[src/rtl/veryrisc_mem_responder.sv]
// VeryRISC memory-side bus responder.
// Holds a 2^ADDR_W x DATA_W word store and answers rd / wr+data_e strobes
// one access at a time, after WAIT_STATES wait cycles, raising ready on
// completion. A preload port writes the store while the bus is idle.
module veryrisc_mem_responder #(
   parameter int ADDR_W      = 5,
   parameter int DATA_W      = 8,
   parameter int WAIT_STATES = 1
) (
   input  logic              clk,
   input  logic              rst_n,
   input  logic [ADDR_W-1:0] addr,
   input  logic              rd,
   input  logic              wr,
   input  logic              data_e,
   input  logic [DATA_W-1:0] data_in,
   output logic [DATA_W-1:0] data_out,
   output logic              ready,
   output logic              busy,
   output logic              err,
   input  logic              prog_we,
   input  logic [ADDR_W-1:0] prog_addr,
   input  logic [DATA_W-1:0] prog_data
);

   localparam logic [1:0] S_IDLE = 2'd0;
   localparam logic [1:0] S_WAIT = 2'd1;
   localparam logic [1:0] S_DONE = 2'd2;

   localparam logic OP_READ  = 1'b0;
   localparam logic OP_WRITE = 1'b1;

   localparam int         DEPTH   = 1 << ADDR_W;
   localparam logic [3:0] WS_LOAD = 4'(WAIT_STATES);

   logic [DATA_W-1:0] mem [DEPTH];

   logic [1:0]        state;
   logic [3:0]        cnt;
   logic [ADDR_W-1:0] addr_q;
   logic [DATA_W-1:0] data_q;
   logic              op_q;

   logic rd_req;
   logic wr_req;
   logic viol;
   logic op_strobe;
   logic finish;
   logic commit_wr;
   logic prog_wr;

   // Request decode: legal requests and protocol violations are only looked at in IDLE.
   always_comb begin
      rd_req    = (state == S_IDLE) && rd && !wr;
      wr_req    = (state == S_IDLE) && wr && !rd && data_e;
      viol      = (state == S_IDLE) && ((rd && wr) || (wr && !data_e));
      op_strobe = (op_q == OP_WRITE) ? wr : rd;
      finish    = (state == S_WAIT) && op_strobe && (cnt == 4'd0);
      commit_wr = finish && (op_q == OP_WRITE);
      prog_wr   = (state == S_IDLE) && prog_we;
   end

   assign busy = (state != S_IDLE);

   // Capture address, write data and operation when a legal request is accepted.
   always_ff @(posedge clk) begin
      if (rd_req || wr_req) begin
         addr_q <= addr;
         data_q <= data_in;
         op_q   <= wr_req ? OP_WRITE : OP_READ;
      end
   end

   // Word store: bus write commits on DONE entry; preload only while idle (never both at once).
   always_ff @(posedge clk) begin
      if (commit_wr) begin
         mem[addr_q] <= data_q;
      end else if (prog_wr) begin
         mem[prog_addr] <= prog_data;
      end
   end

   // Access FSM: IDLE -> WAIT (count down) -> DONE (hold ready while strobe stays high).
   always_ff @(posedge clk or negedge rst_n) begin
      if (!rst_n) begin
         state    <= S_IDLE;
         cnt      <= 4'd0;
         ready    <= 1'b0;
         err      <= 1'b0;
         data_out <= '0;
      end else begin
         err <= 1'b0;
         case (state)
            S_IDLE: begin
               ready <= 1'b0;
               // A persisting violation pulses err on alternate cycles.
               err   <= viol && !err;
               if (rd_req || wr_req) begin
                  state <= S_WAIT;
                  cnt   <= WS_LOAD;
               end
            end
            S_WAIT: begin
               if (!op_strobe) begin
                  // Strobe dropped early: abandon the access, nothing committed.
                  state <= S_IDLE;
                  cnt   <= 4'd0;
               end else if (cnt == 4'd0) begin
                  state <= S_DONE;
                  ready <= 1'b1;
                  if (op_q == OP_READ) begin
                     data_out <= mem[addr_q];
                  end
               end else begin
                  cnt <= cnt - 4'd1;
               end
            end
            S_DONE: begin
               if (!op_strobe) begin
                  state <= S_IDLE;
                  ready <= 1'b0;
               end
            end
            default: begin
               state <= S_IDLE;
               ready <= 1'b0;
               cnt   <= 4'd0;
            end
         endcase
      end
   end

endmodule
[config.mk]
export PLATFORM = asap7
export DESIGN_NAME = veryrisc_mem_responder
export DESIGN_NICKNAME = d
export VERILOG_FILES = /design/src/rtl/veryrisc_mem_responder.sv
export SDC_FILE = /design/constraint.sdc
export NUM_CORES = 1
export LEC_CHECK = 0
export BUFFER_PORTS_ARGS = -buffer_cell BUFx2_ASAP7_75t_R
export CORE_MARGIN = 1
export CORE_UTILIZATION = 37
export CORNER = WC
export CTS_BUF_LIST = BUFx16f_ASAP7_75t_R
export DETAILED_ROUTE_END_ITERATION = 7
export GPL_ROUTABILITY_DRIVEN = 0
export SLEW_MARGIN = 10
export SYNTH_ARGS = -nofsm -noshare
export SYNTH_HDL_FRONTEND = slang
export SYNTH_SLANG_ARGS = --single-unit
[constraint.sdc]
# times in ps, capacitances in fF
create_clock -name clk -period 1250 [get_ports clk]
set_input_delay 62.5 -clock clk [delete_from_list [all_inputs] [get_ports clk]]
set_output_delay 62.5 -clock clk [all_outputs]
set_load 0.5 [all_outputs]
==> results.sh, run 1 <==
export IMPL_status="finished, final reports clean"
export IMPL_routed_wl_um=4790
export IMPL_instances_no_fill=1710
export IMPL_path_clk_slew_ps=24
export IMPL_fmax_mhz=1300
export IMPL_r2r_cells=6
export IMPL_timing_setup_tns_ps=0
export IMPL_postCtsHoldBufs=13
export IMPL_cp_end_kind="flop"
export IMPL_crit_chain="INVx3 > AOI21x1 > OA211x2 > BUFx3 > NAND2x1 > AOI21x1"
export IMPL_critPathTopFamily="buffers and inverters"
export IMPL_first_pass_iters=4
export IMPL_dpl_hpwl_um=3150
export IMPL_fin_skew_ps=10.7
export IMPL_clock_root_buffer="BUFx16f"
export IMPL_ant_nets=0
export IMPL_drt_iter0_markers=336
export IMPL_grt_ovfl_total=0
export IMPL_syn_inst=1553
export IMPL_cap_violations=0
export IMPL_vias_per_cell=8.15
export IMPL_crit_type="reg2reg"
export IMPL_tightest_slew_ps=287
export IMPL_fin_nets=1556
export IMPL_grt_pass1_wl_um=7120
export IMPL_cp_start_kind="flop"
export IMPL_mostFrequentLayoutCell="DFFHQNx1"
export IMPL_cp_common_cell="AOI21x1"
export IMPL_yosysSeqAreaShare_pct=41.2
export IMPL_cts_setup_buffers=0
export IMPL_wl_per_cell_um=2.80
export IMPL_worst_ep_required_time_ps=1335
export IMPL_r2r_end="mem[18][1]$_DFFE_PP_"
export IMPL_antennaDiodeCount=0
export IMPL_grt_max_degree=92
export IMPL_p_leak_nw=2430
export IMPL_drive_gt1_share_pct=25.9
export IMPL_yosysWarnings=1
export IMPL_dr_total_vias=13900
export IMPL_clock_tree_buffer_depth=3
export IMPL_drc=0
export IMPL_hp_class="in2async"
export IMPL_route_m4_wl_um=437
export IMPL_rsz0062_at_grt="false"
export IMPL_max_slew_margin_pct=10.2
export IMPL_period_share_pct=61.4
export IMPL_syn_avg_cell_area_sq_um=0.133
export IMPL_peakVddDrop_v=0.00162
export IMPL_syn2layout_area_growth_pct=2.94
export IMPL_ctsResizeCount=0
export IMPL_io_pins=43
export IMPL_synthFlopType="DFFHQNx1"
export IMPL_wl_m2_um=2040
export IMPL_die_y_um=25.6
export IMPL_async_reset_ff_share_pct=5.59
export IMPL_netlist_area_sq_um=206
export IMPL_r2r_start="addr_q[0]$_DFFE_PP_"
export IMPL_power_mw=1.05
export IMPL_grt_pass1_vias=12100
export IMPL_fin_util_pct=38.3
export IMPL_ys_types=37
export IMPL_io_buffers=42
export IMPL_die_w_um=25.6
export IMPL_core_area_sq_um=553
export IMPL_crit_arrival_ps=852
export IMPL_yosys_register_bits=286
export IMPL_r2r_slack_ps=483
export IMPL_dr_wl_m3_um=2270
export IMPL_initial_core_util_pct=37.2
export IMPL_setup_violations=0
export IMPL_hold_viol=0
export IMPL_worst_path_max_delay_cell="DFFHQNx3"
export IMPL_rows=87
export IMPL_worstSkewPairLatency_ps=102
export IMPL_critPathMaxFanout=43
export IMPL_cts_max_level=1
export IMPL_worst_path_largest_cell_delay_ps=184
export IMPL_layout_min_cycle_time_ps=767
export IMPL_die_area_sq_um=655
export IMPL_tritoncts="built"
export IMPL_grtUsageTotal_pct=8.68
export IMPL_cp_num_buf_inv=2
export IMPL_p_per_area_nw_per_um2=4950
export IMPL_mostFrequentLayoutCells="DFFHQNx1, AND3x1, AOI21x1"
export IMPL_dp_cells=1664
export IMPL_report_final_slew_viol_count=0
export IMPL_numClockSinks=286
export IMPL_numCtsBuffers=18
==> cells in the mapped netlist (2+ instances only) <==
| library cell | instances | share of area, % |
|---|---|---|
| OR3x1 | 34 | 1.4 |
| AO21x1 | 102 | 4.3 |
| AOI21x1 | 201 | 11 |
| OAI21x1 | 5 | 0.28 |
| AO221x1 | 6 | 0.42 |
| BUFx6f | 7 | 0.50 |
| AND3x1 | 203 | 8.6 |
| AND2x2 | 86 | 3.7 |
| AOI22x1 | 8 | 0.57 |
| AOI221x1 | 8 | 0.79 |
| DFFHQNx1 | 270 | 38 |
| AO222x2 | 4 | 0.34 |
| OA211x2 | 79 | 4.5 |
| AOI211x1 | 2 | 0.17 |
| BUFx12f | 4 | 0.51 |
| BUFx3 | 36 | 1.5 |
| OA21x2 | 85 | 4.2 |
| NAND2x2 | 14 | 0.99 |
| INVx1 | 86 | 1.8 |
| BUFx4f | 14 | 0.79 |
| AND2x4 | 5 | 0.35 |
| NAND2x1 | 151 | 6.4 |
| NOR2x1 | 18 | 0.76 |
| OAI22x1 | 2 | 0.14 |
| INVx2 | 2 | 0.057 |
| OR2x2 | 4 | 0.17 |
| AND4x1 | 5 | 0.25 |
| OR4x1 | 3 | 0.15 |
| BUFx2 | 79 | 2.8 |
| AO32x1 | 8 | 0.45 |
| DFFASRHQNx1 | 16 | 2.9 |
==> registers in the layout, indices dropped and copies added, names as in the netlist <==
signal / flops
ready: 1
err: 1
mem: 256
cnt: 4
data_q: 8
addr_q: 5
state: 2
data_out: 8
op_q: 1
==> report_power, final <==
| group | internal, mW | switching, mW |
|---|---|---|
| combinational | 0.185 | 0.259 |
| sequential | 0.377 | 0.0626 |
| clock | 0.0845 | 0.0788 |
==> logic make-up after synthesis <==
family,count (synthesis),share of synthesized area [%]
AOI/OAI and AO/OA,510,27.6
other,1,0.0212
and+or+nand+nor,527,23.2
DFF,286,41.2
buffers and inverters,229,8.04
==> routing by layer <==
layer | vias to the layer above | part of all wire [%] | GRT usage (%)
M6 | 0 | 0 | 0
M7 | - | 0 | 0
M3 | 753 | 47 | 16.8
M1 | 5283 | - | -
M5 | 0 | 1.1 | 0.763
M2 | 7853 | 42 | 22.5
M4 | 56 | 9.1 | 2.06
==> how the worst max path moves through the flow <==
stage / startpoint / endpoint / cells past startpoint
after floorplan: state[1]$_DFFE_PN0P_ / mem[11][5]$_DFFE_PP_ / 8
after global placement: addr_q[0]$_DFFE_PP_ / mem[9][7]$_DFFE_PP_ / 7
after detailed placement: state[1]$_DFFE_PN0P_ / mem[18][4]$_DFFE_PP_ / 6
after CTS: addr_q[0]$_DFFE_PP_ / mem[18][1]$_DFFE_PP_ / 6
after global routing: addr_q[0]$_DFFE_PP_ / mem[18][1]$_DFFE_PP_ / 6
final: addr_q[0]$_DFFE_PP_ / mem[18][1]$_DFFE_PP_ / 6
==> through the flow <==
stage               hold slack [ps]  setup slack [ps]  instance area [sq um]
detailed placement             76.5               503                    204
finish                         4.63               483                    212
floorplan                      34.3               772                    207
CTS                           0.599               489                    212
global route                   3.91               457                    212
global placement               75.7               514                    204
==> cell type report <==
| cell class | instances | area (sq um) |
|---|---|---|
| clock inverters | 13 | 1.02 |
| fillers | 2555 | 341 |
| multi-input cells | 1037 | 105 |
| well taps | 174 | 5.07 |
| clock buffers | 19 | 6.09 |
| inverters | 89 | 3.95 |
| repair buffers | 76 | 5.66 |
| flip-flops and latches | 286 | 84.8 |
| tie cells | 16 | 0.700 |
No activity file was read; power rests on OpenSTA's default activity.
==> inputs of run 2 (changes only) <==
--- a/config.mk
+++ b/config.mk
@@ -5,6 +5,7 @@
 export SDC_FILE = /design/constraint.sdc
 export NUM_CORES = 1
 export LEC_CHECK = 0
+export ABC_AREA = 1
 export BUFFER_PORTS_ARGS = -buffer_cell BUFx2_ASAP7_75t_R
 export CORE_MARGIN = 1
 export CORE_UTILIZATION = 37
==> constraint.sdc (replaced) <==
# times in ps, capacitances in fF
create_clock -name clk -period 720 [get_ports clk]
set_input_delay 36 -clock clk [delete_from_list [all_inputs] [get_ports clk]]
set_output_delay 36 -clock clk [all_outputs]
set_load 0.5 [all_outputs]
==> run 2 against run 1 <==
Net effect: clock power is 96% higher; critical path type unchanged; sequential cell count stayed put; clock skew is 0.56 ps higher; cell count is 19% higher; largest cell class unchanged.
==> results.sh, run 2 <==
export IMPL_tightest_slew_ps=257
export IMPL_busiest_layer="M2"
export IMPL_r2r_slack_ps=61
export IMPL_critPathTopFamily="simple AND/OR/NAND/NOR gates"
export IMPL_drc=0
export IMPL_crit_type="reg2reg"
export IMPL_instances_no_fill=2043
export IMPL_yosysWarnings=1
export IMPL_largest_reg_flops=256
export IMPL_fmax_mhz=1520
export IMPL_cts_setup_buffers=0
export IMPL_cap_violations=0
export IMPL_worst_ep_required_time_ps=806
export IMPL_yosys_register_bits=286
export IMPL_yosysSeqAreaShare_pct=36.4
export IMPL_fin_nets=1879
export IMPL_syn2layout_area_growth_pct=4.27
export IMPL_layout_min_cycle_time_ps=659
export IMPL_crit_arrival_ps=745
export IMPL_intPower_mw=1.29
export IMPL_layout_setup_ws_ps=61.2
export IMPL_cp_num_buf_inv=2
export IMPL_numClockSinks=286
export IMPL_fin_skew_ps=11.2
export IMPL_io_buffers=42
export IMPL_combPwrFrac_pct=55.7
export IMPL_wl_m2_um=2170
export IMPL_first_pass_iters=4
export IMPL_grt_pass1_vias=14100
export IMPL_grt_pass1_wl_um=8170
export IMPL_place_worst_setup_slack_ps=84.0
export IMPL_netlist_area_sq_um=233
export IMPL_worst_path_max_delay_cell="DFFASRHQNx1"
export IMPL_timing_setup_tns_ps=0
export IMPL_grtUsagem2_pct=21.3
export IMPL_p_clk_share_pct=13.8
export IMPL_grtUsageTotal_pct=8.86
export IMPL_postCtsHoldBufs=32
export IMPL_synthFlopType="DFFHQNx1"
export IMPL_clock_root_buffer="BUFx16f"
export IMPL_p_leak_nw=2740
export IMPL_die_area_sq_um=734
export IMPL_die_y_um=27.1
export IMPL_async_reset_ff_share_pct=5.59
export IMPL_r2r_cells=9
export IMPL_grt_ovfl_total=0
export IMPL_seq_power_share_pct=30.6
export IMPL_dpl_hpwl_um=3390
export IMPL_power_switching_mw=1.03
export IMPL_design_area_sq_um=243
export IMPL_antennaDiodeCount=0
export IMPL_dp_cells=1978
export IMPL_clock_tree_buffer_depth=3
export IMPL_mostFrequentLayoutCell="OAI21x1"
export IMPL_hold_path_end="err$_DFF_PN0_"
export IMPL_worst_path_largest_cell_delay_ps=124
export IMPL_p_per_area_nw_per_um2=9550
export IMPL_grt_max_degree=86
export IMPL_ctsResizeCount=0
export IMPL_period_share_pct=91.5
export IMPL_mostFrequentLayoutCells="OAI21x1, INVx1, DFFHQNx1"
export IMPL_report_final_slew_viol_count=0
export IMPL_core_area_sq_um=622
export IMPL_syn_inst=1835
export IMPL_synth_top_cell_by_area="DFFHQNx1"
export IMPL_post_synth_top_count_cell="OAI21x1"
export IMPL_tritoncts="built"
export IMPL_m3_usage_pct=18.6
export IMPL_cp_start_kind="flop"
export IMPL_cp_end_kind="flop"
export IMPL_ys_top_cells_by_count="OAI21x1, INVx1, DFFHQNx1, OA21x2, AO21x1"
export IMPL_route_m4_wl_um=402
export IMPL_hold_viol=0
export IMPL_r2r_start="state[1]$_DFFE_PN0P_"
export IMPL_synth_area_leaders="DFFHQNx1, OAI21x1, OA21x2"
export IMPL_rsz0062_at_grt="false"
export IMPL_cts_max_level=1
export IMPL_min_path_cells=5
export IMPL_hp_class="in2reg"
export IMPL_drive_gt1_share_pct=20.1
export IMPL_cp_startpoint="state[1]$_DFFE_PN0P_"
export IMPL_dr_total_vias=15900
export IMPL_peakVddDrop_v=0.00332
export IMPL_crit_chain="AND2x4 > NAND2x2 > NAND2x1 > NAND2x2 > AND3x1 > INVx2 > BUFx3 > OAI21x1 > OAI21x1"
export IMPL_die_w_um=27.1
export IMPL_drt_iter0_markers=275
export IMPL_register_area_sq_um=84.9
export IMPL_max_slew_margin_pct=19.8
export IMPL_fillerInstances=2947
export IMPL_worstSkewPairLatency_ps=102
export IMPL_regMostFlops="mem"
export IMPL_ys_types=31
export IMPL_dpl_cell_area_sq_um=232
export IMPL_hp_start="data_e"
export IMPL_io_pins=43
export IMPL_routed_wl_um=5440
export IMPL_synth_top_area_share_pct=33.8
export IMPL_status="finished, final reports clean"
export IMPL_wl_per_cell_um=2.66
export IMPL_numCtsBuffers=18
export IMPL_path_clk_slew_ps=25
export IMPL_initial_core_util_pct=37.5
export IMPL_switching_share_pct=44.5
export IMPL_largestRegisters="mem: 256 flops, data_out: 8 flops, data_q: 8 flops"
export IMPL_vias_per_cell=7.76
export IMPL_multiInputGateArea_sq_um=120
export IMPL_dr_wl_m3_um=2730
export IMPL_use_m4_pct=1.35
export IMPL_ant_nets=0
export IMPL_rows=92
export IMPL_syn_avg_cell_area_sq_um=0.127
export IMPL_critPathMaxFanout=24
export IMPL_setup_violations=0
export IMPL_r2r_end="mem[0][0]$_DFFE_PP_"
## run 2: changes by cell type after synthesis, moves of 15 or more
| cell | change |
|---|---|
| OAI21x1 | +611 |
| NAND3x1 | +26 |
| AOI21x1 | -187 |
| AND2x2 | -43 |
| AND3x1 | -196 |
| NAND2x1 | -107 |
| NOR2x1 | +68 |
| OR3x1 | -33 |
| OA211x2 | -79 |
| INVx1 | +198 |
| OA21x2 | +50 |
| AO21x1 | +15 |
| BUFx6f | +16 |
## run 2: logic make-up after synthesis
group / synth area share [%]
xor gates and xnor gates: 0.0688
other: 0.0188
buffers and inverters: 12.1
AOI/OAI and AO/OA: 42.0
DFF: 36.4
and+or+nand+nor: 9.44
## run 2: final cells by class
class / instances / share of cell area, %
Clock buffer: 24 / 3.17
Clock inverter: 8 / 0.186
Inverter: 295 / 5.42
Multi-Input combinational cell: 1104 / 49.4
Sequential cell: 286 / 34.9
Tap cell: 184 / 2.21
Tie cell: 16 / 0.288
Timing Repair Buffer: 126 / 4.40
## run 2: worst max-delay path by stage
stage	end	cells after the start
floorplan	mem[31][0]$_DFFE_PP_	9
global placement	mem[1][7]$_DFFE_PP_	9
detailed placement	mem[3][7]$_DFFE_PP_	9
CTS	mem[15][4]$_DFFE_PP_	8
global route	mem[3][1]$_DFFE_PP_	9
finish	mem[0][0]$_DFFE_PP_	9
## run 2: worst min-delay path: cells and delay by family
kind | cells | cell delay [ps]
buffers and inverters | 3 | 55
AND/OR/NAND/NOR | 2 | 48
## run 2: power groups by stage
stage               registers, mW  logic (mW)  clock network, mW
finish                      0.710        1.29              0.319
global route                0.718        1.36              0.333
CTS                         0.711        1.29              0.321
detailed placement          0.724        1.29                  0
global placement            0.723        1.28                  0
floorplan                   0.713        1.18                  0
## run 2: metrics by stage
step,hold WS [ps],total power [mW],util (%)
floorplan,7.75,1.89,-
global placement,59.6,2.00,37.3
detailed placement,59.6,2.01,37.3
CTS,9.40,2.33,39.0
global route,13.2,2.41,39.1
finish,13.8,2.32,39.1
## run 2: layer usage
metal / vias up / share of wire, %
M1: 6001 / -
M2: 9014 / 40
M3: 750 / 50
M4: 94 / 7.4
M5: 2 / 2.4
M6: 0 / 0
M7: - / 0
==> inputs of run 3 (changes only) <==
==> constraint.sdc (replaced) <==
# times in ps, capacitances in fF
create_clock -name clk -period 720 [get_ports clk]
set_input_delay 72 -clock clk [delete_from_list [all_inputs] [get_ports clk]]
set_output_delay 72 -clock clk [all_outputs]
set_load 0.5 [all_outputs]
==> run 3 against run 2 <==
Net effect: register-to-register slack better by 7 ps; largest power group unchanged; clock skew shrank 1.2 ps; combinational power hardly changed; critical path depth stayed put; sequential cell count did not move; critical endpoint is now mem[1][1]$_DFFE_PP_.
==> results.sh, run 3 (synthesis gave the netlist of run 2 again) <==
export IMPL_grtUsageTotal_pct=8.84
export IMPL_p_leak_nw=2720
export IMPL_setup_violations=0
export IMPL_switching_share_pct=44.5
export IMPL_io_pins=43
export IMPL_die_area_sq_um=734
export IMPL_clock_root_buffer="BUFx16f"
export IMPL_fin_skew_ps=10.0
export IMPL_cp_end_kind="flop"
export IMPL_tightest_slew_ps=261
export IMPL_hp_class="in2reg"
export IMPL_first_pass_iters=4
export IMPL_cap_violations=0
export IMPL_regMostFlops="mem"
export IMPL_die_y_um=27.1
export IMPL_report_final_slew_viol_count=0
export IMPL_io_buffers=42
export IMPL_endpoint="mem[1][1]$_DFFE_PP_"
export IMPL_cts_max_level=1
export IMPL_die_w_um=27.1
export IMPL_fmax_mhz=1540
export IMPL_drt_iter0_markers=255
export IMPL_clock_tree_buffer_depth=3
export IMPL_rsz0062_at_grt="false"
export IMPL_peakVddDrop_v=0.00332
export IMPL_wl_m2_um=2160
export IMPL_wl_per_cell_um=2.69
export IMPL_antennaDiodeCount=0
export IMPL_worstSkewPairLatency_ps=100
export IMPL_seq_power_share_pct=30.6
export IMPL_largestRegisters="mem: 256 flops, data_out: 8 flops, data_q: 8 flops"
export IMPL_route_m4_wl_um=409
export IMPL_r2r_cells=9
export IMPL_p_clk_share_pct=13.8
export IMPL_critPathMaxFanout=24
export IMPL_dr_total_vias=15700
export IMPL_fin_nets=1856
export IMPL_drc=0
export IMPL_dpl_hpwl_um=3390
export IMPL_cts_setup_buffers=0
export IMPL_routed_wl_um=5430
export IMPL_layout_setup_ws_ps=68.6
export IMPL_max_slew_margin_pct=18.6
export IMPL_tritoncts="built"
export IMPL_rows=92
export IMPL_cp_startpoint="state[1]$_DFFE_PN0P_"
export IMPL_syn2layout_area_growth_pct=3.55
export IMPL_hold_viol=0
export IMPL_mostFrequentLayoutCells="OAI21x1, INVx1, DFFHQNx1"
export IMPL_crit_arrival_ps=737
export IMPL_initial_core_util_pct=37.5
export IMPL_worst_ep_required_time_ps=805
export IMPL_intPower_mw=1.28
export IMPL_largest_reg_flops=256
export IMPL_p_per_area_nw_per_um2=9610
export IMPL_core_area_sq_um=622
export IMPL_status="finished, final reports clean"
export IMPL_layout_min_cycle_time_ps=651
export IMPL_numClockSinks=286
export IMPL_drive_gt1_share_pct=19.1
export IMPL_combPwrFrac_pct=55.6
export IMPL_crit_type="reg2reg"
export IMPL_grt_pass1_vias=14000
export IMPL_place_worst_setup_slack_ps=84.0
export IMPL_grt_pass1_wl_um=8140
export IMPL_dr_wl_m3_um=2720
export IMPL_mostFrequentLayoutCell="OAI21x1"
export IMPL_r2r_end="mem[1][1]$_DFFE_PP_"
export IMPL_grt_ovfl_total=0
export IMPL_power_switching_mw=1.03
export IMPL_ant_nets=0
export IMPL_timing_setup_tns_ps=0
export IMPL_r2r_slack_ps=69
export IMPL_period_share_pct=90.5
export IMPL_r2r_start="state[1]$_DFFE_PN0P_"
export IMPL_cp_start_kind="flop"
export IMPL_numCtsBuffers=18
export IMPL_grt_max_degree=86
export IMPL_path_clk_slew_ps=24
export IMPL_vias_per_cell=7.77
[run 3: cell types whose count changed in the layout (fill, tap and decap cells not counted)]
cell	previous run	this run
BUFx2	93	70
[run 3: area by class of cell]
type | instances | area [sq um]
fillers | 2938 | 381
multi-input cells | 1104 | 120
flip-flops and latches | 286 | 84.9
inverters | 295 | 13.2
repair buffers | 103 | 9.01
clock buffers | 24 | 7.70
well taps | 184 | 5.37
tie cells | 16 | 0.700
clock inverters | 8 | 0.452
[run 3: how the worst min path moves through the flow]
stage	from	end	slack (ps)	cells after the start
floorplan	rst_n	cnt[0]$_DFFE_PN0P_	44	0
global placement	cnt[3]$_DFFE_PN0P_	cnt[3]$_DFFE_PN0P_	86	1
detailed placement	cnt[3]$_DFFE_PN0P_	cnt[3]$_DFFE_PN0P_	87	1
CTS	data_in[2]	data_q[2]$_DFFE_PP_	0.09	2
global route	data_in[5]	data_q[5]$_DFFE_PP_	1	2
finish	data_in[5]	data_q[5]$_DFFE_PP_	6	2
[run 3: timing repair]
action | 4_1_cts | 5_1_grt
hold endpoints to repair | 21 | 3
gates resized for setup | 0 | 0
hold buffers | 6 | 3
endpoints found under the setup margin | 0 | 0
[run 3: power groups by stage]
stage	Clock (mW)	Sequential [mW]	Combinational [mW]
after detailed placement	0	0.724	1.29
after CTS	0.321	0.711	1.29
final	0.319	0.710	1.29
after floorplan	0	0.713	1.18
after global routing	0.333	0.718	1.36
after global placement	0	0.723	1.28
[run 3: layer usage]
metal / up-vias / part of all wire, % / global-route usage (%)
M7: - / 0 / 0
M6: 0 / 0 / 0
M5: 0 / 2.4 / 1.53
M4: 93 / 7.5 / 1.39
M3: 747 / 50 / 18.5
M2: 8898 / 40 / 21.3
M1: 5955 / - / -
[run 3: stage by stage]
step / power (mW) / hold slack (ps) / cell area [sq um] / cells / util (%)
2_1_floorplan: 1.89 / 43.8 / 234 / 1850 / -
3_3_place_gp: 2.00 / 85.7 / 232 / 1978 / 37.3
3_5_place_dp: 2.01 / 87.0 / 232 / 1978 / 37.3
4_1_cts: 2.32 / 0.0943 / 241 / 2016 / 38.7
5_1_grt: 2.41 / 1.19 / 241 / 2020 / 38.8
6_report: 2.32 / 5.73 / 241 / 2020 / 38.8
[run 3: worst max-delay path, cell delays in order (launching register included)]
cell	delay, ps
DFFASRHQNx1	124
AND2x4	58
NAND2x2	42
NAND2x1	32
NAND2x2	53
AND3x1	94
INVx2	64
BUFx3	94
OAI21x1	42
OAI21x1	24
